--- config.mk ---
export PLATFORM = asap7
export DESIGN_NAME = multicycle_control
export DESIGN_NICKNAME = d
export VERILOG_FILES = /design/src/rtl/mips_ctrl_pkg.sv /design/src/rtl/multicycle_control.sv
export SDC_FILE = /design/constraint.sdc
export NUM_CORES = 1
export LEC_CHECK = 0
export BUFFER_PORTS_ARGS = -buffer_cell BUFx2_ASAP7_75t_R
export CORE_MARGIN = 2
export CORE_UTILIZATION = 49
export CORNER = TC
export DETAILED_ROUTE_END_ITERATION = 8
export GPL_TIMING_DRIVEN = 0
export PLACE_DENSITY = 0.79
export SLEW_MARGIN = 20
export SYNTH_ARGS = -nofsm -noshare
export SYNTH_HDL_FRONTEND = slang
export SYNTH_SLANG_ARGS = --single-unit
--- constraint.sdc ---
# times in ps, capacitances in fF
create_clock -name clk -period 350 [get_ports clk]
set_input_delay 0 -clock clk [delete_from_list [all_inputs] [get_ports clk]]
set_output_delay 0 -clock clk [all_outputs]
set_load 1 [all_outputs]
--- src/rtl/mips_ctrl_pkg.sv ---
// Shared encodings for the multicycle MIPS controller: opcodes, FSM states, ALU classes
// and datapath mux-select codes.
package mips_ctrl_pkg;

    localparam logic [5:0] OP_RTYPE = 6'h00;
    localparam logic [5:0] OP_J     = 6'h02;
    localparam logic [5:0] OP_JAL   = 6'h03;
    localparam logic [5:0] OP_BEQ   = 6'h04;
    localparam logic [5:0] OP_BNE   = 6'h05;
    localparam logic [5:0] OP_ADDI  = 6'h08;
    localparam logic [5:0] OP_ANDI  = 6'h0C;
    localparam logic [5:0] OP_ORI   = 6'h0D;
    localparam logic [5:0] OP_LUI   = 6'h0F;
    localparam logic [5:0] OP_LW    = 6'h23;
    localparam logic [5:0] OP_SW    = 6'h2B;
    localparam logic [5:0] FUNCT_JR = 6'h08;

    typedef enum logic [3:0] {
        S_IDLE   = 4'd0,
        S_FETCH  = 4'd1,
        S_DECODE = 4'd2,
        S_MEMADR = 4'd3,
        S_MEMRD  = 4'd4,
        S_MEMWB  = 4'd5,
        S_MEMWR  = 4'd6,
        S_REX    = 4'd7,
        S_RWB    = 4'd8,
        S_IEX    = 4'd9,
        S_IWB    = 4'd10,
        S_BRANCH = 4'd11,
        S_JUMP   = 4'd12,
        S_JAL    = 4'd13,
        S_JR     = 4'd14
    } state_e;

    localparam logic [2:0] ALUOP_RTYPE = 3'b111;
    localparam logic [2:0] ALUOP_ADD   = 3'b011;
    localparam logic [2:0] ALUOP_SUB   = 3'b010;
    localparam logic [2:0] ALUOP_OR    = 3'b001;
    localparam logic [2:0] ALUOP_AND   = 3'b110;
    localparam logic [2:0] ALUOP_LUI   = 3'b101;

    localparam logic [1:0] PCSRC_ALU    = 2'd0;
    localparam logic [1:0] PCSRC_ALUOUT = 2'd1;
    localparam logic [1:0] PCSRC_JUMP   = 2'd2;
    localparam logic [1:0] PCSRC_REGA   = 2'd3;

    localparam logic [1:0] ALUB_REGB    = 2'd0;
    localparam logic [1:0] ALUB_FOUR    = 2'd1;
    localparam logic [1:0] ALUB_IMM     = 2'd2;
    localparam logic [1:0] ALUB_IMM_SH2 = 2'd3;

    localparam logic [1:0] REGDST_RT = 2'd0;
    localparam logic [1:0] REGDST_RD = 2'd1;
    localparam logic [1:0] REGDST_RA = 2'd2;

    localparam logic [1:0] MEM2REG_ALUOUT = 2'd0;
    localparam logic [1:0] MEM2REG_MDR    = 2'd1;
    localparam logic [1:0] MEM2REG_PC     = 2'd2;

    // ALU class for the immediate-arithmetic execute step.
    function automatic logic [2:0] imm_aluop(input logic [5:0] op);
        case (op)
            OP_ORI:  return ALUOP_OR;
            OP_ANDI: return ALUOP_AND;
            OP_LUI:  return ALUOP_LUI;
            default: return ALUOP_ADD;
        endcase
    endfunction

endpackage

--- src/rtl/multicycle_control.sv ---
// Multicycle MIPS control unit: Moore FSM driving datapath selects, write strobes and a
// req/ready memory handshake, with a retired-instruction counter and sticky illegal flag.
module multicycle_control
    import mips_ctrl_pkg::*;
#(
    parameter int unsigned CNT_W = 32
) (
    input  logic             clk,
    input  logic             reset,
    input  logic [5:0]       opcode,
    input  logic [5:0]       funct,
    input  logic             mem_ready,
    output logic             mem_req,
    output logic             MemRead,
    output logic             MemWrite,
    output logic             IorD,
    output logic             IRWrite,
    output logic             PCWrite,
    output logic             PCWriteCondEQ,
    output logic             PCWriteCondNE,
    output logic [1:0]       PCSrc,
    output logic             ALUSrcA,
    output logic [1:0]       ALUSrcB,
    output logic [2:0]       ALUOp,
    output logic [1:0]       RegDst,
    output logic [1:0]       MemtoReg,
    output logic             RegWrite,
    output logic [3:0]       state_o,
    output logic [CNT_W-1:0] instr_retired,
    output logic             illegal_op
);

    state_e           r_state;
    state_e           w_state_next;
    logic [5:0]       r_op;
    logic [CNT_W-1:0] r_retired;
    logic             r_illegal;
    logic             w_retire;
    logic             w_illegal_set;

    // Opcode is latched in DECODE so later states never look at a changing IR.
    always_ff @(posedge clk or posedge reset) begin
        if (reset) begin
            r_state   <= S_IDLE;
            r_op      <= '0;
            r_retired <= '0;
            r_illegal <= 1'b0;
        end else begin
            r_state <= w_state_next;
            if (r_state == S_DECODE) begin
                r_op <= opcode;
            end
            if (w_retire) begin
                r_retired <= r_retired + CNT_W'(1);
            end
            if (w_illegal_set) begin
                r_illegal <= 1'b1;
            end
        end
    end

    always_comb begin
        w_state_next  = r_state;
        w_retire      = 1'b0;
        w_illegal_set = 1'b0;
        mem_req       = 1'b0;
        MemRead       = 1'b0;
        MemWrite      = 1'b0;
        IorD          = 1'b0;
        IRWrite       = 1'b0;
        PCWrite       = 1'b0;
        PCWriteCondEQ = 1'b0;
        PCWriteCondNE = 1'b0;
        PCSrc         = PCSRC_ALU;
        ALUSrcA       = 1'b0;
        ALUSrcB       = ALUB_REGB;
        ALUOp         = 3'b000;
        RegDst        = REGDST_RT;
        MemtoReg      = MEM2REG_ALUOUT;
        RegWrite      = 1'b0;

        unique case (r_state)
            S_IDLE: w_state_next = S_FETCH;
            S_FETCH: begin
                mem_req = 1'b1;
                MemRead = 1'b1;
                ALUSrcB = ALUB_FOUR;
                ALUOp   = ALUOP_ADD;
                if (mem_ready) begin
                    IRWrite      = 1'b1;
                    PCWrite      = 1'b1;
                    w_state_next = S_DECODE;
                end
            end
            S_DECODE: begin
                ALUSrcB = ALUB_IMM_SH2;
                ALUOp   = ALUOP_ADD;
                case (opcode)
                    OP_LW, OP_SW: w_state_next = S_MEMADR;
                    OP_RTYPE:     w_state_next = (funct == FUNCT_JR) ? S_JR : S_REX;
                    OP_ADDI, OP_ORI, OP_ANDI, OP_LUI: w_state_next = S_IEX;
                    OP_BEQ, OP_BNE: w_state_next = S_BRANCH;
                    OP_J:         w_state_next = S_JUMP;
                    OP_JAL:       w_state_next = S_JAL;
                    default: begin
                        w_state_next  = S_FETCH;
                        w_illegal_set = 1'b1;
                    end
                endcase
            end
            S_MEMADR: begin
                ALUSrcA      = 1'b1;
                ALUSrcB      = ALUB_IMM;
                ALUOp        = ALUOP_ADD;
                w_state_next = (r_op == OP_SW) ? S_MEMWR : S_MEMRD;
            end
            S_MEMRD: begin
                mem_req = 1'b1;
                MemRead = 1'b1;
                IorD    = 1'b1;
                if (mem_ready) begin
                    w_state_next = S_MEMWB;
                end
            end
            S_MEMWB: begin
                RegWrite     = 1'b1;
                RegDst       = REGDST_RT;
                MemtoReg     = MEM2REG_MDR;
                w_state_next = S_FETCH;
                w_retire     = 1'b1;
            end
            S_MEMWR: begin
                mem_req  = 1'b1;
                MemWrite = 1'b1;
                IorD     = 1'b1;
                if (mem_ready) begin
                    w_state_next = S_FETCH;
                    w_retire     = 1'b1;
                end
            end
            S_REX: begin
                ALUSrcA      = 1'b1;
                ALUSrcB      = ALUB_REGB;
                ALUOp        = ALUOP_RTYPE;
                w_state_next = S_RWB;
            end
            S_RWB: begin
                RegWrite     = 1'b1;
                RegDst       = REGDST_RD;
                MemtoReg     = MEM2REG_ALUOUT;
                w_state_next = S_FETCH;
                w_retire     = 1'b1;
            end
            S_IEX: begin
                ALUSrcA      = 1'b1;
                ALUSrcB      = ALUB_IMM;
                ALUOp        = imm_aluop(r_op);
                w_state_next = S_IWB;
            end
            S_IWB: begin
                RegWrite     = 1'b1;
                RegDst       = REGDST_RT;
                MemtoReg     = MEM2REG_ALUOUT;
                w_state_next = S_FETCH;
                w_retire     = 1'b1;
            end
            S_BRANCH: begin
                ALUSrcA       = 1'b1;
                ALUSrcB       = ALUB_REGB;
                ALUOp         = ALUOP_SUB;
                PCSrc         = PCSRC_ALUOUT;
                PCWriteCondEQ = (r_op == OP_BEQ);
                PCWriteCondNE = (r_op == OP_BNE);
                w_state_next  = S_FETCH;
                w_retire      = 1'b1;
            end
            S_JUMP: begin
                PCWrite      = 1'b1;
                PCSrc        = PCSRC_JUMP;
                w_state_next = S_FETCH;
                w_retire     = 1'b1;
            end
            S_JAL: begin
                PCWrite      = 1'b1;
                PCSrc        = PCSRC_JUMP;
                RegWrite     = 1'b1;
                RegDst       = REGDST_RA;
                MemtoReg     = MEM2REG_PC;
                w_state_next = S_FETCH;
                w_retire     = 1'b1;
            end
            S_JR: begin
                PCWrite      = 1'b1;
                PCSrc        = PCSRC_REGA;
                w_state_next = S_FETCH;
                w_retire     = 1'b1;
            end
            default: w_state_next = S_IDLE;
        endcase
    end

    assign state_o       = r_state;
    assign instr_retired = r_retired;
    assign illegal_op    = r_illegal;

endmodule
--- asap7_excerpts/config.mk ---
# From asap7/config.mk (excerpt)
# The design's config.mk overrides what is set with ?=.
export DONT_USE_CELLS          = *x1p*_ASAP7* *xp*_ASAP7*
export DONT_USE_CELLS          += SDF* ICG*
export PLACE_DENSITY ?= 0.60
export MIN_ROUTING_LAYER       ?= M2
export MIN_CLK_ROUTING_LAYER   ?= M4
export MAX_ROUTING_LAYER       ?= M7
--- asap7_excerpts/tech.lef ---
# From asap7/lef/asap7_tech_1x_201209.lef (excerpt)
LAYER M1
  TYPE ROUTING ;
  DIRECTION VERTICAL ;
  PITCH 0.036 ;
  WIDTH 0.018 ;
END M1
LAYER M2
  TYPE ROUTING ;
  DIRECTION HORIZONTAL ;
  WIDTH 0.018 ;
  PITCH 0.045 0.036 ;
END M2
LAYER M3
  TYPE ROUTING ;
  DIRECTION VERTICAL ;
  PITCH 0.036 ;
  WIDTH 0.018 ;
END M3
LAYER M4
  TYPE ROUTING ;
  DIRECTION HORIZONTAL ;
  PITCH 0.048 ;
  WIDTH 0.024 ;
END M4
LAYER M5
  TYPE ROUTING ;
  DIRECTION VERTICAL ;
  PITCH 0.048 ;
  WIDTH 0.024 ;
END M5
LAYER M6
  TYPE ROUTING ;
  DIRECTION HORIZONTAL ;
  PITCH 0.064 ;
  WIDTH 0.032 ;
END M6
LAYER M7
  TYPE ROUTING ;
  DIRECTION VERTICAL ;
  PITCH 0.064 ;
  WIDTH 0.032 ;
  TYPE ROUTING ;
  DIRECTION VERTICAL ;
END M7
# From asap7/lef/asap7sc7p5t_28_R_1x_220121a.lef (excerpt)
SITE asap7sc7p5t
  CLASS CORE ;
  SIZE 0.054 BY 0.270 ;
END asap7sc7p5t
--- asap7_excerpts/setRC.tcl ---
# From asap7/setRC.tcl (excerpt)
# Resistance in kohm and capacitance in fF, per um of wire. Final timing uses extracted values instead.
set_layer_rc -layer M2 -resistance 4.62311E-02 -capacitance 1.84542E-01
set_layer_rc -layer M3 -resistance 3.63251E-02 -capacitance 1.53955E-01
set_layer_rc -layer M4 -resistance 2.03083E-02 -capacitance 1.89434E-01
set_layer_rc -layer M5 -resistance 1.93005E-02 -capacitance 1.71593E-01
set_layer_rc -layer M6 -resistance 1.18619E-02 -capacitance 1.76146E-01
set_layer_rc -layer M7 -resistance 1.25311E-02 -capacitance 1.47030E-01
set_wire_rc -signal -resistance 3.23151E-02 -capacitance 1.73323E-01
set_wire_rc -clock -resistance 5.13971E-02 -capacitance 1.44549E-01
--- asap7_excerpts/cells.lib ---
/* Excerpt of the cell library that the flow read, with its values unchanged. Cells: for some kinds
   of gate, the type with the most total area after synthesis of the first run. Some cells of the
   worst setup path after layout of the first run are included. Delay tables are given for some arcs
   of that path. Further tables are examples, with their first few index points only. All files have
   the units and conditions of the first. Other cells, attributes and tables are omitted. */
/* asap7/lib/NLDM/asap7sc7p5t_INVBUF_RVT_TT_nldm_220122.lib.gz */
library (asap7sc7p5t_INVBUF_RVT_TT_nldm_211120) {
  delay_model : table_lookup;
  capacitive_load_unit (1,ff);
  leakage_power_unit : "1pW";
  time_unit : "1ps";
  voltage_unit : "1V";
  nom_temperature : 25;
  nom_voltage : 0.7;
  operating_conditions (PVT_0P7V_25C) {
    process : 1;
    temperature : 25;
    voltage : 0.7;
  }
  lu_table_template (delay_template_7x7_x1) {
    variable_1 : input_net_transition;
    variable_2 : total_output_net_capacitance;
  }
  cell (BUFx2_ASAP7_75t_R) {
    area : 0.0729;
    pin (Y) {
      direction : output;
      function : "A";
      timing () {
        related_pin : "A";
        timing_sense : positive_unate;
        timing_type : combinational;
        cell_fall (delay_template_7x7_x1) {
          index_1 ("5, 10, 20, 40, 80, 160, 320");
          index_2 ("1.44, 2.88, 5.76, 11.52, 23.04, 46.08, 92.16");
          values ( \
            "18.469, 21.5177, 26.7805, 36.4587, 55.2937, 92.8053, 167.651", \
            "20.1543, 23.2247, 28.4881, 38.1668, 57.0363, 94.5265, 169.396", \
            "23.8343, 26.8191, 32.0155, 41.7962, 60.6564, 98.2173, 173.081", \
            "30.2713, 33.4216, 38.7057, 48.4234, 67.1997, 104.667, 179.54", \
            "39.1506, 42.5447, 48.1008, 57.9234, 76.8625, 114.324, 189.127", \
            "51.4428, 55.2048, 61.1634, 71.2342, 90.1515, 127.804, 202.553", \
            "67.8243, 72.1925, 78.8022, 89.4095, 108.375, 145.638, 220.33" \
          );
        }
      }
    }
    pin (A) {
      direction : input;
      capacitance : 0.534279;
    }
  }
  cell (INVx1_ASAP7_75t_R) {
    area : 0.04374;
    leakage_power () {
      value : 51.1588;
    }
    pin (Y) {
      direction : output;
      function : "!A";
    }
    pin (A) {
      direction : input;
      capacitance : 0.619928;
    }
  }
  cell (INVx2_ASAP7_75t_R) {
    area : 0.05832;
    pin (Y) {
      direction : output;
      function : "!A";
      timing () {
        related_pin : "A";
        timing_sense : negative_unate;
        timing_type : combinational;
        cell_fall (delay_template_7x7_x1) {
          index_1 ("5, 10, 20, 40, 80, 160, 320");
          index_2 ("1.44, 2.88, 5.76, 11.52, 23.04, 46.08, 92.16");
          values ( \
            "5.72438, 8.12161, 12.8499, 22.1735, 40.862, 78.2716, 153.012", \
            "7.30973, 9.83937, 14.5092, 23.8839, 42.5137, 79.938, 154.639", \
            "9.59509, 12.9774, 18.1067, 27.4291, 46.1422, 83.5147, 158.124", \
            "12.5998, 17.2747, 24.2315, 34.7631, 53.3924, 90.5851, 165.239", \
            "16.4394, 22.9061, 32.6405, 46.77, 67.9027, 104.956, 179.416", \
            "21.1929, 30.1373, 43.4081, 62.7872, 91.71, 134.283, 208.809", \
            "26.7563, 38.9331, 57.5861, 84.5454, 124.127, 182.486, 267.653" \
          );
        }
      }
    }
    pin (A) {
      direction : input;
      capacitance : 1.19281;
    }
  }
}
/* asap7/lib/NLDM/asap7sc7p5t_OA_RVT_TT_nldm_211120.lib.gz */
library (asap7sc7p5t_OA_RVT_TT_nldm_211120) {
  cell (OA21x2_ASAP7_75t_R) {
    area : 0.10206;
    leakage_power () {
      value : 177.822;
    }
    pin (Y) {
      direction : output;
      function : "(A1 * B) + (A2 * B)";
    }
    pin (A1) {
      direction : input;
      capacitance : 0.554684;
    }
    pin (A2) {
      direction : input;
      capacitance : 0.584891;
    }
    pin (B) {
      direction : input;
      capacitance : 0.572654;
    }
  }
}
/* asap7/lib/NLDM/asap7sc7p5t_SEQ_RVT_TT_nldm_220123.lib */
library (asap7sc7p5t_SEQ_RVT_TT_nldm_220123) {
  power_lut_template (passive_power_template_7x1) {
    variable_1 : input_transition_time;
  }
  cell (DFFASRHQNx1_ASAP7_75t_R) {
    area : 0.37908;
    leakage_power () {
      value : 288.555;
    }
    pin (QN) {
      direction : output;
      function : "IQN";
    }
    pin (CLK) {
      direction : input;
      capacitance : 0.462899;
      internal_power () {
        when : "(!D * !RESETN * !SETN * !QN)";
        rise_power (passive_power_template_7x1) {
          index_1 ("5, 10, 20");
          values ( \
            "0.267014, 0.264108, 0.259228" \
          );
        }
      }
    }
    pin (D) {
      direction : input;
      capacitance : 0.561679;
    }
    pin (RESETN) {
      direction : input;
      capacitance : 0.73979;
    }
    pin (SETN) {
      direction : input;
      capacitance : 1.07945;
    }
    ff (IQN,IQNN) {
      clear : "!SETN";
      clocked_on : "CLK";
      next_state : "!D";
      preset : "!RESETN";
    }
  }
}
/* asap7/lib/NLDM/asap7sc7p5t_SIMPLE_RVT_TT_nldm_211120.lib.gz */
library (asap7sc7p5t_SIMPLE_RVT_TT_nldm_211120) {
  lu_table_template (delay_template_7x7_x1) {
    variable_1 : input_net_transition;
    variable_2 : total_output_net_capacitance;
  }
  power_lut_template (power_template_7x7_x1) {
    variable_1 : input_transition_time;
    variable_2 : total_output_net_capacitance;
  }
  cell (OR3x1_ASAP7_75t_R) {
    area : 0.08748;
    pin (Y) {
      direction : output;
      function : "(A) + (B) + (C)";
      timing () {
        related_pin : "B";
        timing_sense : positive_unate;
        timing_type : combinational;
        cell_fall (delay_template_7x7_x1) {
          index_1 ("5, 10, 20, 40, 80, 160, 320");
          index_2 ("0.72, 1.44, 2.88, 5.76, 11.52, 23.04, 46.08");
          values ( \
            "27.4302, 31.0292, 36.947, 47.2419, 66.3424, 103.807, 178.462", \
            "28.5706, 32.1562, 38.094, 48.3869, 67.5059, 104.964, 179.622", \
            "30.9661, 34.5532, 40.4876, 50.7821, 69.9154, 107.366, 182.025", \
            "35.4464, 39.0772, 45.0603, 55.3883, 74.5117, 111.955, 186.613", \
            "42.1911, 46.0072, 52.2006, 62.8343, 82.1971, 119.682, 194.327", \
            "52.2049, 56.285, 62.7755, 73.5906, 93.0974, 131.046, 205.641", \
            "67.7803, 72.1708, 79.2073, 90.3937, 110.074, 147.822, 223.104" \
          );
        }
      }
    }
    pin (A) {
      direction : input;
      capacitance : 0.591509;
    }
    pin (B) {
      direction : input;
      capacitance : 0.553062;
    }
    pin (C) {
      direction : input;
      capacitance : 0.553348;
    }
  }
  cell (OR4x1_ASAP7_75t_R) {
    area : 0.10206;
    leakage_power () {
      value : 88.8269;
    }
    pin (Y) {
      direction : output;
      function : "(A) + (B) + (C) + (D)";
    }
    pin (A) {
      direction : input;
      capacitance : 0.596175;
    }
    pin (B) {
      direction : input;
      capacitance : 0.551855;
    }
    pin (C) {
      direction : input;
      capacitance : 0.547777;
    }
    pin (D) {
      direction : input;
      capacitance : 0.567232;
    }
  }
  cell (XNOR2x2_ASAP7_75t_R) {
    area : 0.16038;
    leakage_power () {
      value : 236.537;
    }
    pin (Y) {
      direction : output;
      function : "(A * B) + (!A * !B)";
      internal_power () {
        related_pin : "B";
        when : "!A";
        rise_power (power_template_7x7_x1) {
          index_1 ("5, 10");
          index_2 ("1.44, 2.88, 5.76");
          values ( \
            "0.489691, 0.497529, 0.505231", \
            "0.485732, 0.493245, 0.500665" \
          );
        }
      }
    }
    pin (A) {
      direction : input;
      capacitance : 0.972655;
    }
    pin (B) {
      direction : input;
      capacitance : 0.940348;
    }
  }
}
Yosys cells after proc, flatten, opt, wreduce, memory -nomap -nowiden
Index checks and enable logic that the tools add are counted.

Word-level logic and storage cells: 84. Input bits: 15. Output and inout port bits: 58. Register bits: 43.

$add $sub $neg: 1. Reductions and logical operators: 18. Multiplexer cells: 27. Equality and inequality tests: 34.

Operators with widths (number): 6-bit by 4-bit equality test with 1-bit output, second input constant (8); 32-bit by 1-bit adder with 32-bit output, second input constant (1); 4-bit one-hot mux with 8 select lines (1); 4-bit equality test, second input constant (7); 6-bit by 3-bit equality test with 1-bit output, second input constant (4); 4-bit one-hot mux with 6 select lines (1); 6-bit equality test, second input constant (3); 4-bit by 3-bit equality test with 1-bit output, second input constant (4); 4-bit 2-to-1 mux (4); 6-bit by 2-bit equality test with 1-bit output, second input constant (2); 1-bit 2-to-1 mux (12); 2-bit one-hot mux with 3 select lines (2); 3-bit one-hot mux with 4 select lines (1); 2-bit OR reduction (6); 4-bit OR reduction (3); 11-bit OR reduction (1); 3-bit one-hot mux with 3 select lines (1); 3-bit OR reduction (3); 4-bit by 2-bit equality test with 1-bit output, second input constant (2); 2-bit one-hot mux with 2 select lines (2); 8-bit OR reduction (1); 7-bit OR reduction (1); 6-bit zero test (1); 2-bit != test, second input constant (3); 5 further kinds (6).

Depth between registers and ports, before layout
Gate-level depths: netlist of the first run.

Word-level depth: 4. Gate-level depth with buffers: 7. Gate-level depth less buffers: 5.

Worst setup path after synthesis of the first run
OpenSTA, ideal clock, no wires.

Path kind: flip-flop to flip-flop. Start: register r_retired[4] (netlist: instr_retired[4]). End: register r_retired[12] (netlist: instr_retired[12]). Data required time: 321.7 ps. Period minus slack after synthesis: 284.7 ps. Setup slack: 65.3 ps. Stages on the path, launching flop included: 6. Library setup time: 28.3 ps. Path buffers: 1. Arrival: 256.4 ps. Cell sequence: DFFASRHQNx1 > OR5x2 > NOR2x1 > BUFx6f > AND3x1 > XNOR2x1.

Word-level cells in the longest chain between the ends: 1.

RTL lines: start, declared (line multicycle_control.sv:36) `logic [CNT_W-1:0] r_retired;`; start signal, assigned (line multicycle_control.sv:54) `r_retired <= r_retired + CNT_W'(1);`; 32-bit by 1-bit adder with 32-bit output (line multicycle_control.sv:54).

Every way passes these cells. A chain may end at the register's enable or synchronous reset.

Final worst setup path of the first run
Start: register r_state[1] (netlist: state_o[1]). End: output ALUOp[0].

Word-level cells in the longest chain between the ends: 3. Elaborated cells on any way between the ends: 8. Those cells by class: eq/ne (6); mux (1); reduce/logical (1).

RTL lines: start, declared (line multicycle_control.sv:33) `state_e r_state;`; start signal, assigned (line multicycle_control.sv:49) `r_state <= w_state_next;`; 4-bit by 2-bit equality test with 1-bit output or 4-bit by 1-bit equality test with 1-bit output (tied branches) (line multicycle_control.sv:82) `unique case (r_state)`; 3-bit OR reduction (no line); 3-bit one-hot mux with 4 select lines * (line multicycle_control.sv:82); end, declared (line multicycle_control.sv:24) `output logic [2:0] ALUOp,`.

Every way passes the cells marked *; elsewhere a longest branch is shown, timed or not.

Use of the excerpt's cells after synthesis of the first run
Cells by type: DFFASRHQNx1 (number 43, area 16.300 um^2); XNOR2x2 (number 24, area 3.849 um^2); INVx1 (number 55, area 2.406 um^2); OR4x1 (number 20, area 2.041 um^2); OR3x1 (number 20, area 1.750 um^2); OA21x2 (number 16, area 1.633 um^2); BUFx2 (number 10, area 0.729 um^2); INVx2 (number 1, area 0.058 um^2); types not in the excerpt (26) (number 115, area 12.028 um^2); all cells (number 304, area 40.795 um^2).

Cell delays on the worst setup path of the routed design of the first run
Extracted parasitics: loads include the wires, and delays are computed at the effective capacitance, not at the whole load.

Path kind: flip-flop to output port. Launch clock arrival: 55.0 ps.

Arc by arc: DFFASRHQNx1 (pins CLK->QN, transitions rise->rise, wire delay to the input 0.0 ps, input transition 40.8 ps, load capacitance 3.13 fF, arc delay 77.0 ps, output arrival 132.0 ps); INVx2 (pins A->Y, transitions rise->fall, wire delay to the input 0.2 ps, input transition 42.0 ps, load capacitance 5.72 fF, arc delay 24.2 ps, output arrival 156.4 ps); AND2x2 (pins A->Y, transitions fall->fall, wire delay to the input 0.4 ps, input transition 28.9 ps, load capacitance 1.98 fF, arc delay 29.5 ps, output arrival 186.3 ps); AND3x1 (pins C->Y, transitions fall->fall, wire delay to the input 0.1 ps, input transition 13.4 ps, load capacitance 0.60 fF, arc delay 17.8 ps, output arrival 204.1 ps); BUFx2 (pins A->Y, transitions fall->fall, wire delay to the input 0.0 ps, input transition 8.5 ps, load capacitance 7.68 fF, arc delay 30.1 ps, output arrival 234.2 ps); AO21x1 (pins B->Y, transitions fall->fall, wire delay to the input 1.1 ps, input transition 32.9 ps, load capacitance 1.27 fF, arc delay 29.8 ps, output arrival 265.1 ps); OR3x1 (pins B->Y, transitions fall->fall, wire delay to the input 0.1 ps, input transition 14.1 ps, load capacitance 0.85 fF, arc delay 30.2 ps, output arrival 295.3 ps); BUFx2 (pins A->Y, transitions fall->fall, wire delay to the input 0.1 ps, input transition 13.1 ps, load capacitance 1.22 fF, arc delay 20.8 ps, output arrival 316.2 ps).

Arrival: 316.3 ps. Data required time: 350.0 ps. Setup slack: 33.7 ps.

==> results of run 1 <==
-- flip-flops by register name, summed over array words and instances (netlist names) --
| name | flops |
|---|---|
| illegal_op | 1 |
| state_o | 4 |
| r_op | 6 |
| instr_retired | 32 |
-- worst max-delay path, delay by kind of cell, from the launching register on --
family,cells,cell delay (ps)
simple gates,3,77
buf+inv,3,75
compound gates,1,30
flops,1,77
-- power by group through the flow --
stage	clock [mW]	combinational [mW]	sequential, mW
2_1_floorplan	0	0.205	0.178
3_5_place_dp	0	0.273	0.181
5_1_grt	0.0856	0.291	0.178
3_3_place_gp	0	0.270	0.181
4_1_cts	0.0807	0.277	0.176
6_report	0.0798	0.276	0.177
-- worst max-delay path by stage --
stage | start | endpoint | slack [ps]
floorplan | instr_retired[4]$_DFFE_PP0P_ | instr_retired[12]$_DFFE_PP0P_ | 65
global placement | instr_retired[4]$_DFFE_PP0P_ | instr_retired[12]$_DFFE_PP0P_ | 47
detailed placement | instr_retired[4]$_DFFE_PP0P_ | instr_retired[12]$_DFFE_PP0P_ | 45
CTS | state_o[1]$_DFFE_PP0P_ | ALUOp[0] | 35
global route | state_o[1]$_DFFE_PP0P_ | ALUOp[0] | 20
finish | state_o[1]$_DFFE_PP0P_ | ALUOp[0] | 34
-- per-stage QoR --
stage	setup WS [ps]	util, %	power [mW]	cells	hold WS [ps]
finish	33.7	64.2	0.533	507	2.58
global route	20.0	64.2	0.555	507	0.0262
CTS	35.3	64.2	0.534	507	0.529
detailed placement	45.1	61.9	0.454	483	24.6
global placement	47.1	61.4	0.451	482	40.0
floorplan	65.3	-	0.383	346	13.1
-- synth_stat cells (3+ instances only) --
library cell   n  area, sq um
OR3x1         20         1.75
BUFx6f         3        0.437
AND4x1        11         1.12
AND2x2        12         1.05
XNOR2x1        4        0.700
OR2x2          9        0.787
OR5x1          4        0.467
INVx1         55         2.41
AOI21x1        5        0.583
OAI21x1        3        0.350
BUFx2         10        0.729
NOR2x1        15         1.31
AND5x1         5        0.583
XNOR2x2       24         3.85
OR4x1         20         2.04
OA21x2        16         1.63
NAND2x1        3        0.262
AO21x1         8        0.700
AND3x1        16         1.40
DFFASRHQNx1   43         16.3
-- cells in the final DEF (no fill, tap or decap), drive strengths merged, types with 2 or more instances in the layout --
master     count
BUF          108
INV           59
DFFASRHQN     43
TIEHI         43
XNOR2         28
OR4           20
OR3           20
AND3          16
OA21          16
NOR2          15
AND2          13
AND4          11
OR2            9
AO21           8
AOI21          5
AND5           5
OR5            5
NAND2          3
OAI21          3
OA211          2
AO221          2
AOI22          2
-- cell families (layout without fill, tap and decap cells) --
kind of cell              count (synthesis)  in the layout  synth area share [%]
DFF                                      43             43                  40.0
AOI/OAI and AO/OA                        43             43                  12.2
and+or+nand+nor                         117            117                  27.1
buffers and inverters                    72            167                  9.51
other                                     1             43                 0.107
xor gates and xnor gates                 28             28                  11.2
-- cell type report --
type	instances	area, sq um
fill	443	28.9
multi-input combinational	188	20.6
sequential	43	16.3
timing repair buffer	87	6.59
inverter	57	2.55
tap	66	1.92
tie	43	1.88
buffer	15	1.34
clock buffer	6	0.569
clock inverter	2	0.175
-- timing repair --
| action | CTS | global route |
|---|---|---|
| hold buffers | 16 | 0 |
| gates resized for setup | 0 | 0 |
| endpoints found under the hold margin | 30 | 0 |
| setup buffers | 0 | 0 |
-- metal layers --
metal	vias up	global-route usage [%]	share of wire (%)
M2	1759	13.6	35
M3	207	13.4	52
M4	68	2.14	7.7
M7	-	0	0
M5	0	1.87	5.1
M1	1248	-	-
M6	0	0	0
==> results.yml, run 1 <==
sta:
  worst_slew_pin_slew_ps: 92.2
  slew_violations: 0
  fmax_mhz: 3160
  setup_viol: 0
  relSlewSlack_pct: 71.2
  hold_viol_final: 0
  fin_crit_ps: 316
  period_share_pct: 90.4
  rsz0062_at_grt: "no"
  clock_skew_ps: 6.72
  fin_tns_setup_ps: 0
min_path:
  hold-path-endpoint: "r_op[5]$_DFFE_PP0P_"
  min-delay-start: "opcode[5]"
  hold_class: "in -> reg"
  hold-path-cell-count: 4
setup_path:
  crit_chain: "INVx2, AND2x2, AND3x1, BUFx2, AO21x1, OR3x1, BUFx2"
  worstPathMaxFanout: 9
  cp-end-kind: "primary output"
  r2r-start: "instr_retired[4]$_DFFE_PP0P_"
  path_class: "reg -> out"
  crit_slowest_cell: "DFFASRHQNx1"
  reg2reg_to: "instr_retired[12]$_DFFE_PP0P_"
  critPathLaunchType: "flop"
  max_stage_delay_ps: 77
  reg2reg_depth: 5
  crit_top_cell: "BUFx2"
  cp.required_ps: 350
  rrSetupSlack_ps: 38
  cp.arrival_ps: 316
clock_tree:
  htreeDepth: 2
  clock_latency_ps: 57
  clock-sinks: 43
  cts_buffers: 5
  clkSlewWorstSetupHoldPaths_ps: 41
  clk_path_buf_depth: 2
  cts_tree: "done"
  clock-root-buffer: "BUFx2"
floorplan:
  die_w_microns: 13.1
  start_util_pct: 50.5
  floorplan.rows: 33
  core_sq_um: 80.8
  die_area_sq_um: 172
  die_h_microns: 13.1
  pin_count: 73
power_and_ir_drop:
  sw_frac_of_total_pct: 40.0
  p_int_mw: 0.320
  powerDensity_nw_per_um2: 10300
  power_frac_seq_pct: 33.2
  leakage_nw: 43.8
  p_comb_share_pct: 51.9
  clkPwrFrac_pct: 15.0
  power_switching_mw: 0.213
  ir_worst_vdd_v: 0.00291
detailed_routing:
  num_vias: 3282
  wl_m3_microns: 476
  totalWireLength_microns: 921
  drcViolationCount: 0
  post_drt_via_cell_ratio: 6.47
  ant_nets: 0
  first_pass_iters: 4
  routed-wl-m4_microns: 71
  wl_m2_microns: 326
  drt_iter0_drc: 106
  wl_per_cell_microns: 1.82
layout:
  num_antenna_cells: 0
  fin_nets: 455
  drive_above_1_share_pct: 40.8
  final_cell_area_sq_um: 51.9
  syn_to_final_growth_pct: 27.2
synth:
  async_reset_ff_share_pct: 100
  netlist_area_sq_um: 40.8
  netlist_instances: 304
  synth-seq-cells: 43
  ys_warn_count: 1
  ys_types: 34
  synth-seq-area-share_pct: 40.0
  avgSynthCellArea_sq_um: 0.134
  synth_ff_type: "DFFASRHQNx1"
place:
  portBuffers: 70
  place.gp.congestion: 0.557
  placed_area_sq_um: 50.0
  dp_hpwl_microns: 722
global_route:
  grt_first_pass_wirelength_microns: 1500
  grt_pass1_vias: 3020
  grt_max_degree: 25
  gr-total-overflow: 0
  grt.total_usage_pct: 6.40
run:
  drv_cap: 0
run_status:
  status: "completed"
Note: power is estimated with default switching activity, not from simulation.
==> run 2: changes to the inputs <==
Settings changed: PLACE_DENSITY 0.79 to 0.71.
==> results.yml, run 2 (synthesis results as in run 1) <==
power_and_ir_drop:
  powerDensity_nw_per_um2: 10300
  leakage_nw: 43.8
  ir_worst_vdd_v: 0.00251
setup_path:
  crit_buf_inv: 2
  crit_slowest_cell: "DFFASRHQNx1"
  cp-end-kind: "primary output"
  max_stage_delay_ps: 93
  cp.required_ps: 350
  worstPathMaxFanout: 9
  crit_chain: "AND2x2, AND3x1, BUFx2, AO21x1, OR3x1, BUFx2"
  critPathLaunchType: "flop"
  crit_top_cell: "BUFx2"
  cp.arrival_ps: 316
  critPathTopFamily: "flip-flops"
  path_class: "reg -> out"
place:
  place.gp.congestion: 0.576
  place_inst: 483
  dp_hpwl_microns: 718
  portBuffers: 70
clock_tree:
  clock_latency_ps: 55
  cts_tree: "done"
  cts_hold_buf: 17
  cts_setup_buffers: 0
  clkSlewWorstSetupHoldPaths_ps: 41
  clk_path_buf_depth: 2
  clock-sinks: 43
  clock-root-buffer: "BUFx2"
  cts_resized: 0
  cts_buffers: 5
  htreeDepth: 2
detailed_routing:
  wl_per_cell_microns: 1.80
  first_pass_iters: 4
  ant_nets: 0
  num_vias: 3306
  drcViolationCount: 0
  totalWireLength_microns: 916
  drt_iter0_drc: 147
  post_drt_via_cell_ratio: 6.51
layout:
  num_antenna_cells: 0
  layoutNonFillerInstCount: 508
  fill_cells: 465
  final_cell_mix: "BUFx2 (102), INVx1 (54), DFFASRHQNx1 (43), TIEHIx1 (43), XNOR2x2 (24)"
  fin_nets: 456
  drive_above_1_share_pct: 41.0
  fin_util_pct: 64.3
  final_common_cell: "BUFx2"
  largest_reg_flops: 32
  syn_to_final_growth_pct: 27.4
floorplan:
  start_util_pct: 50.5
  floorplan.rows: 33
  die_h_microns: 13.1
  die_w_microns: 13.1
  pin_count: 73
  die_area_sq_um: 172
  core_sq_um: 80.8
sta:
  clock_skew_ps: 5.53
  fmax_mhz: 3160
  fin_crit_ps: 316
  setup_viol: 0
  period_share_pct: 90.3
  worst_slew_pin_slew_ps: 90.8
  slew_violations: 0
  fin_tns_setup_ps: 0
  relSlewSlack_pct: 71.6
  rsz0062_at_grt: "no"
  hold_viol_final: 0
global_route:
  gr-total-overflow: 0
  grt_first_pass_wirelength_microns: 1510
  grt_pass1_vias: 3054
  grt.total_usage_pct: 6.38
  grt_max_degree: 24
run:
  drv_cap: 0
min_path:
  hold_class: "in -> reg"
run_status:
  status: "completed"
run 2: cell types whose count changed in the layout (fill, tap and decap cells not counted), sizes merged:
| cell | delta |
|---|---|
| BUF | +2 |
| INV | -1 |
run 2: metal layers:
metal  wire (microns)  vias up  global-route usage (%)
M2                342     1767                    14.5
M6                  0        0                       0
M5                 40        0                    1.80
M1                  -     1249                       -
M7                  0        -                       0
M4                 79       57                    2.00
M3                452      233                    12.7
run 2: layout make-up:
| class | instances | area (sq um) | share of cell area [%] |
|---|---|---|---|
| clock buffer | 7 | 0.744 | 1.43 |
| tie | 43 | 1.88 | 3.62 |
| sequential | 43 | 16.3 | 31.4 |
| clock inverter | 1 | 0.0729 | 0.140 |
| tap | 66 | 1.92 | 3.70 |
| buffer | 15 | 1.34 | 2.58 |
| multi-input combinational | 188 | 20.6 | 39.6 |
| timing repair buffer | 88 | 6.60 | 12.7 |
| inverter | 57 | 2.55 | 4.91 |
run 2: worst min-delay path: stages:
cell and delay, ps:
BUFx2 15, BUFx2 24, OR2x2 25, OA21x2 16
run 2: power by group:
group          switching, mW  internal, mW
sequential            0.0246         0.153
combinational          0.137         0.138
clock                 0.0475        0.0373
run 2: path summary, 6_finish.rpt:
| path | start | to | slack [ps] | cells past startpoint |
|---|---|---|---|---|
| hold reg to reg | instr_retired[10]$_DFFE_PP0P_ | instr_retired[10]$_DFFE_PP0P_ | 61 | 1 |
| hold / removal | opcode[1] | r_op[1]$_DFFE_PP0P_ | 2 | 4 |
| max in group asynchronous | reset | instr_retired[31]$_DFFE_PP0P_ | 288 | 6 |
| min in group asynchronous | reset | r_op[3]$_DFFE_PP0P_ | 6 | 6 |
| setup reg to reg | instr_retired[4]$_DFFE_PP0P_ | instr_retired[12]$_DFFE_PP0P_ | 39 | 5 |
| setup / recovery | state_o[3]$_DFFE_PP0P_ | ALUOp[0] | 34 | 6 |
run 2: stage by stage:
| stage | total power [mW] | area [sq um] | worst slack, ps | hold WS (ps) |
|---|---|---|---|---|
| 6_report | 0.537 | 52.0 | 34.0 | 2.11 |
| 5_1_grt | 0.560 | 52.0 | 19.6 | 0.972 |
| 4_1_cts | 0.540 | 52.0 | 36.5 | 0.0873 |
| 3_5_place_dp | 0.454 | 49.9 | 44.4 | 26.0 |
| 3_3_place_gp | 0.452 | 49.7 | 47.0 | 40.1 |
| 2_1_floorplan | 0.383 | 42.6 | 65.3 | 13.1 |
==> run 3: changes to the inputs <==
Settings changed: CORE_UTILIZATION 49 to 55, CTS_BUF_LIST set to BUFx8_ASAP7_75t_R, PLACE_DENSITY 0.71 to 0.79.
==> results.yml, run 3 (synthesis results as in run 1) <==
global_route:
  grt_pass1_vias: 2975
  grt_first_pass_wirelength_microns: 1460
  grt_max_degree: 24
  m2_usage_pct: 14.7
  gr-total-overflow: 0
  use_m4_pct: 2.11
  grt_util_m3_pct: 14.0
  top_usage_layer: "M2"
  grt.total_usage_pct: 6.76
floorplan:
  die_w_microns: 12.6
  pin_count: 73
  floorplan.rows: 31
  core_sq_um: 71.4
  die_area_sq_um: 159
  die_h_microns: 12.6
  start_util_pct: 57.1
detailed_routing:
  post_drt_via_cell_ratio: 6.63
  drcViolationCount: 0
  drt_iter0_drc: 107
  totalWireLength_microns: 900
  first_pass_iters: 4
  num_vias: 3267
  wl_per_cell_microns: 1.83
  ant_nets: 0
  wl_m3_microns: 447
  wl_m2_microns: 318
  routed-wl-m4_microns: 90
power_and_ir_drop:
  ir_worst_vdd_v: 0.00297
  power_switching_mw: 0.208
  clkPwrFrac_pct: 17.7
  p_int_mw: 0.341
  powerDensity_nw_per_um2: 10700
  power_frac_seq_pct: 32.5
  sw_frac_of_total_pct: 37.9
  p_comb_share_pct: 49.8
  leakage_nw: 43.4
setup_path:
  cp.required_ps: 382
  critPathLaunchType: "flop"
  cp.arrival_ps: 341
  worstPathMaxFanout: 10
  cp-end-kind: "flop"
  path_class: "reg -> reg"
sta:
  relSlewSlack_pct: 67.0
  setup_viol: 0
  fin_crit_ps: 309
  slew_violations: 0
  hold_viol_final: 0
  worst_slew_pin_slew_ps: 106
  period_share_pct: 88.2
  clock_skew_ps: 2.60
  fmax_mhz: 3240
  fin_tns_setup_ps: 0
  rsz0062_at_grt: "no"
run:
  drv_cap: 0
layout:
  largest_reg_flops: 32
  fin_util_pct: 71.9
  layoutNonFillerInstCount: 493
  register_area_sq_um: 16.3
  fill_cells: 420
  num_antenna_cells: 0
  syn_to_final_growth_pct: 25.8
  fin_nets: 446
  final_common_cell: "BUFx2"
  drive_above_1_share_pct: 39.2
  multiInputGateArea_sq_um: 20.6
  final_cell_mix: "BUFx2 (87), INVx1 (55), DFFASRHQNx1 (43), TIEHIx1 (43), XNOR2x2 (24)"
clock_tree:
  clk_path_buf_depth: 2
  clock-sinks: 43
  htreeDepth: 2
  clock-root-buffer: "BUFx8"
  cts_tree: "done"
  cts_resized: 0
  clkSlewWorstSetupHoldPaths_ps: 16
  cts_buffers: 5
  clock_latency_ps: 48
place:
  place_inst: 479
  portBuffers: 70
  dp_hpwl_microns: 720
  place.gp.congestion: 0.597
min_path:
  hold_class: "in -> reg"
run_status:
  status: "completed"
==> run 3: changes by cell type in the layout (fill, tap and decap cells not counted) <==
| cell | change |
|---|---|
| INVx1 | +1 |
| BUFx8 | +4 |
| BUFx10 | -1 |
| BUFx2 | -15 |
==> run 3: through the flow <==
stage                     cell area, sq um  hold WS (ps)  setup WS [ps]  power [mW]
after detailed placement              49.8          27.4           45.3       0.454
after floorplan                       42.6          13.1           65.3       0.383
after global routing                  51.3          1.40           35.0       0.572
after global placement                49.5          40.2           47.2       0.451
final                                 51.3          1.38           41.4       0.549
after CTS                             51.3         0.402           44.7       0.551
==> run 3: worst paths after layout <==
| kind | from | end | slack [ps] | depth (start not counted) |
|---|---|---|---|---|
| setup / recovery | instr_retired[4]$_DFFE_PP0P_ | instr_retired[16]$_DFFE_PP0P_ | 41 | 5 |
| max in group asynchronous | reset | instr_retired[12]$_DFFE_PP0P_ | 272 | 5 |
| min in group asynchronous | reset | illegal_op$_DFFE_PP0P_ | 7 | 4 |
| hold reg to reg | illegal_op$_DFFE_PP0P_ | illegal_op$_DFFE_PP0P_ | 56 | 1 |
| hold / removal | opcode[3] | r_op[3]$_DFFE_PP0P_ | 1 | 3 |
| setup reg to reg | instr_retired[4]$_DFFE_PP0P_ | instr_retired[16]$_DFFE_PP0P_ | 41 | 5 |
==> run 3: power by group through the flow <==
stage | logic [mW] | clock network [mW] | registers (mW)
6_report | 0.274 | 0.0971 | 0.179
3_5_place_dp | 0.273 | 0 | 0.181
3_3_place_gp | 0.270 | 0 | 0.181
5_1_grt | 0.289 | 0.102 | 0.181
2_1_floorplan | 0.205 | 0 | 0.178
4_1_cts | 0.275 | 0.0981 | 0.178
==> run 3: worst max-delay path, stage by stage (launching register included) <==
cell	delay, ps
DFFASRHQNx1	83
OR5x2	70
NOR2x1	39
BUFx6f	32
AND5x1	43
OA21x2	23
==> run 3: final cells by class <==
type | instances | area share, %
sequential | 43 | 31.8
buffer | 15 | 2.61
timing repair buffer | 78 | 11.4
inverter | 57 | 4.97
clock buffer | 5 | 1.70
clock inverter | 2 | 0.227
tie | 43 | 3.66
tap | 62 | 3.52
multi-input combinational | 188 | 40.1
==> run 3: repair_timing <==
action,CTS,global route
endpoints found under the hold margin,27,0
setup buffers,0,0
hold buffers,7,0
setup endpoints to repair,0,0
==> run 3: per-layer routing <==
layer | up-vias | part of all wire, %
M1 | 1230 | -
M2 | 1748 | 35
M3 | 234 | 50
M4 | 55 | 10
M5 | 0 | 4.9
M6 | 0 | 0
M7 | - | 0
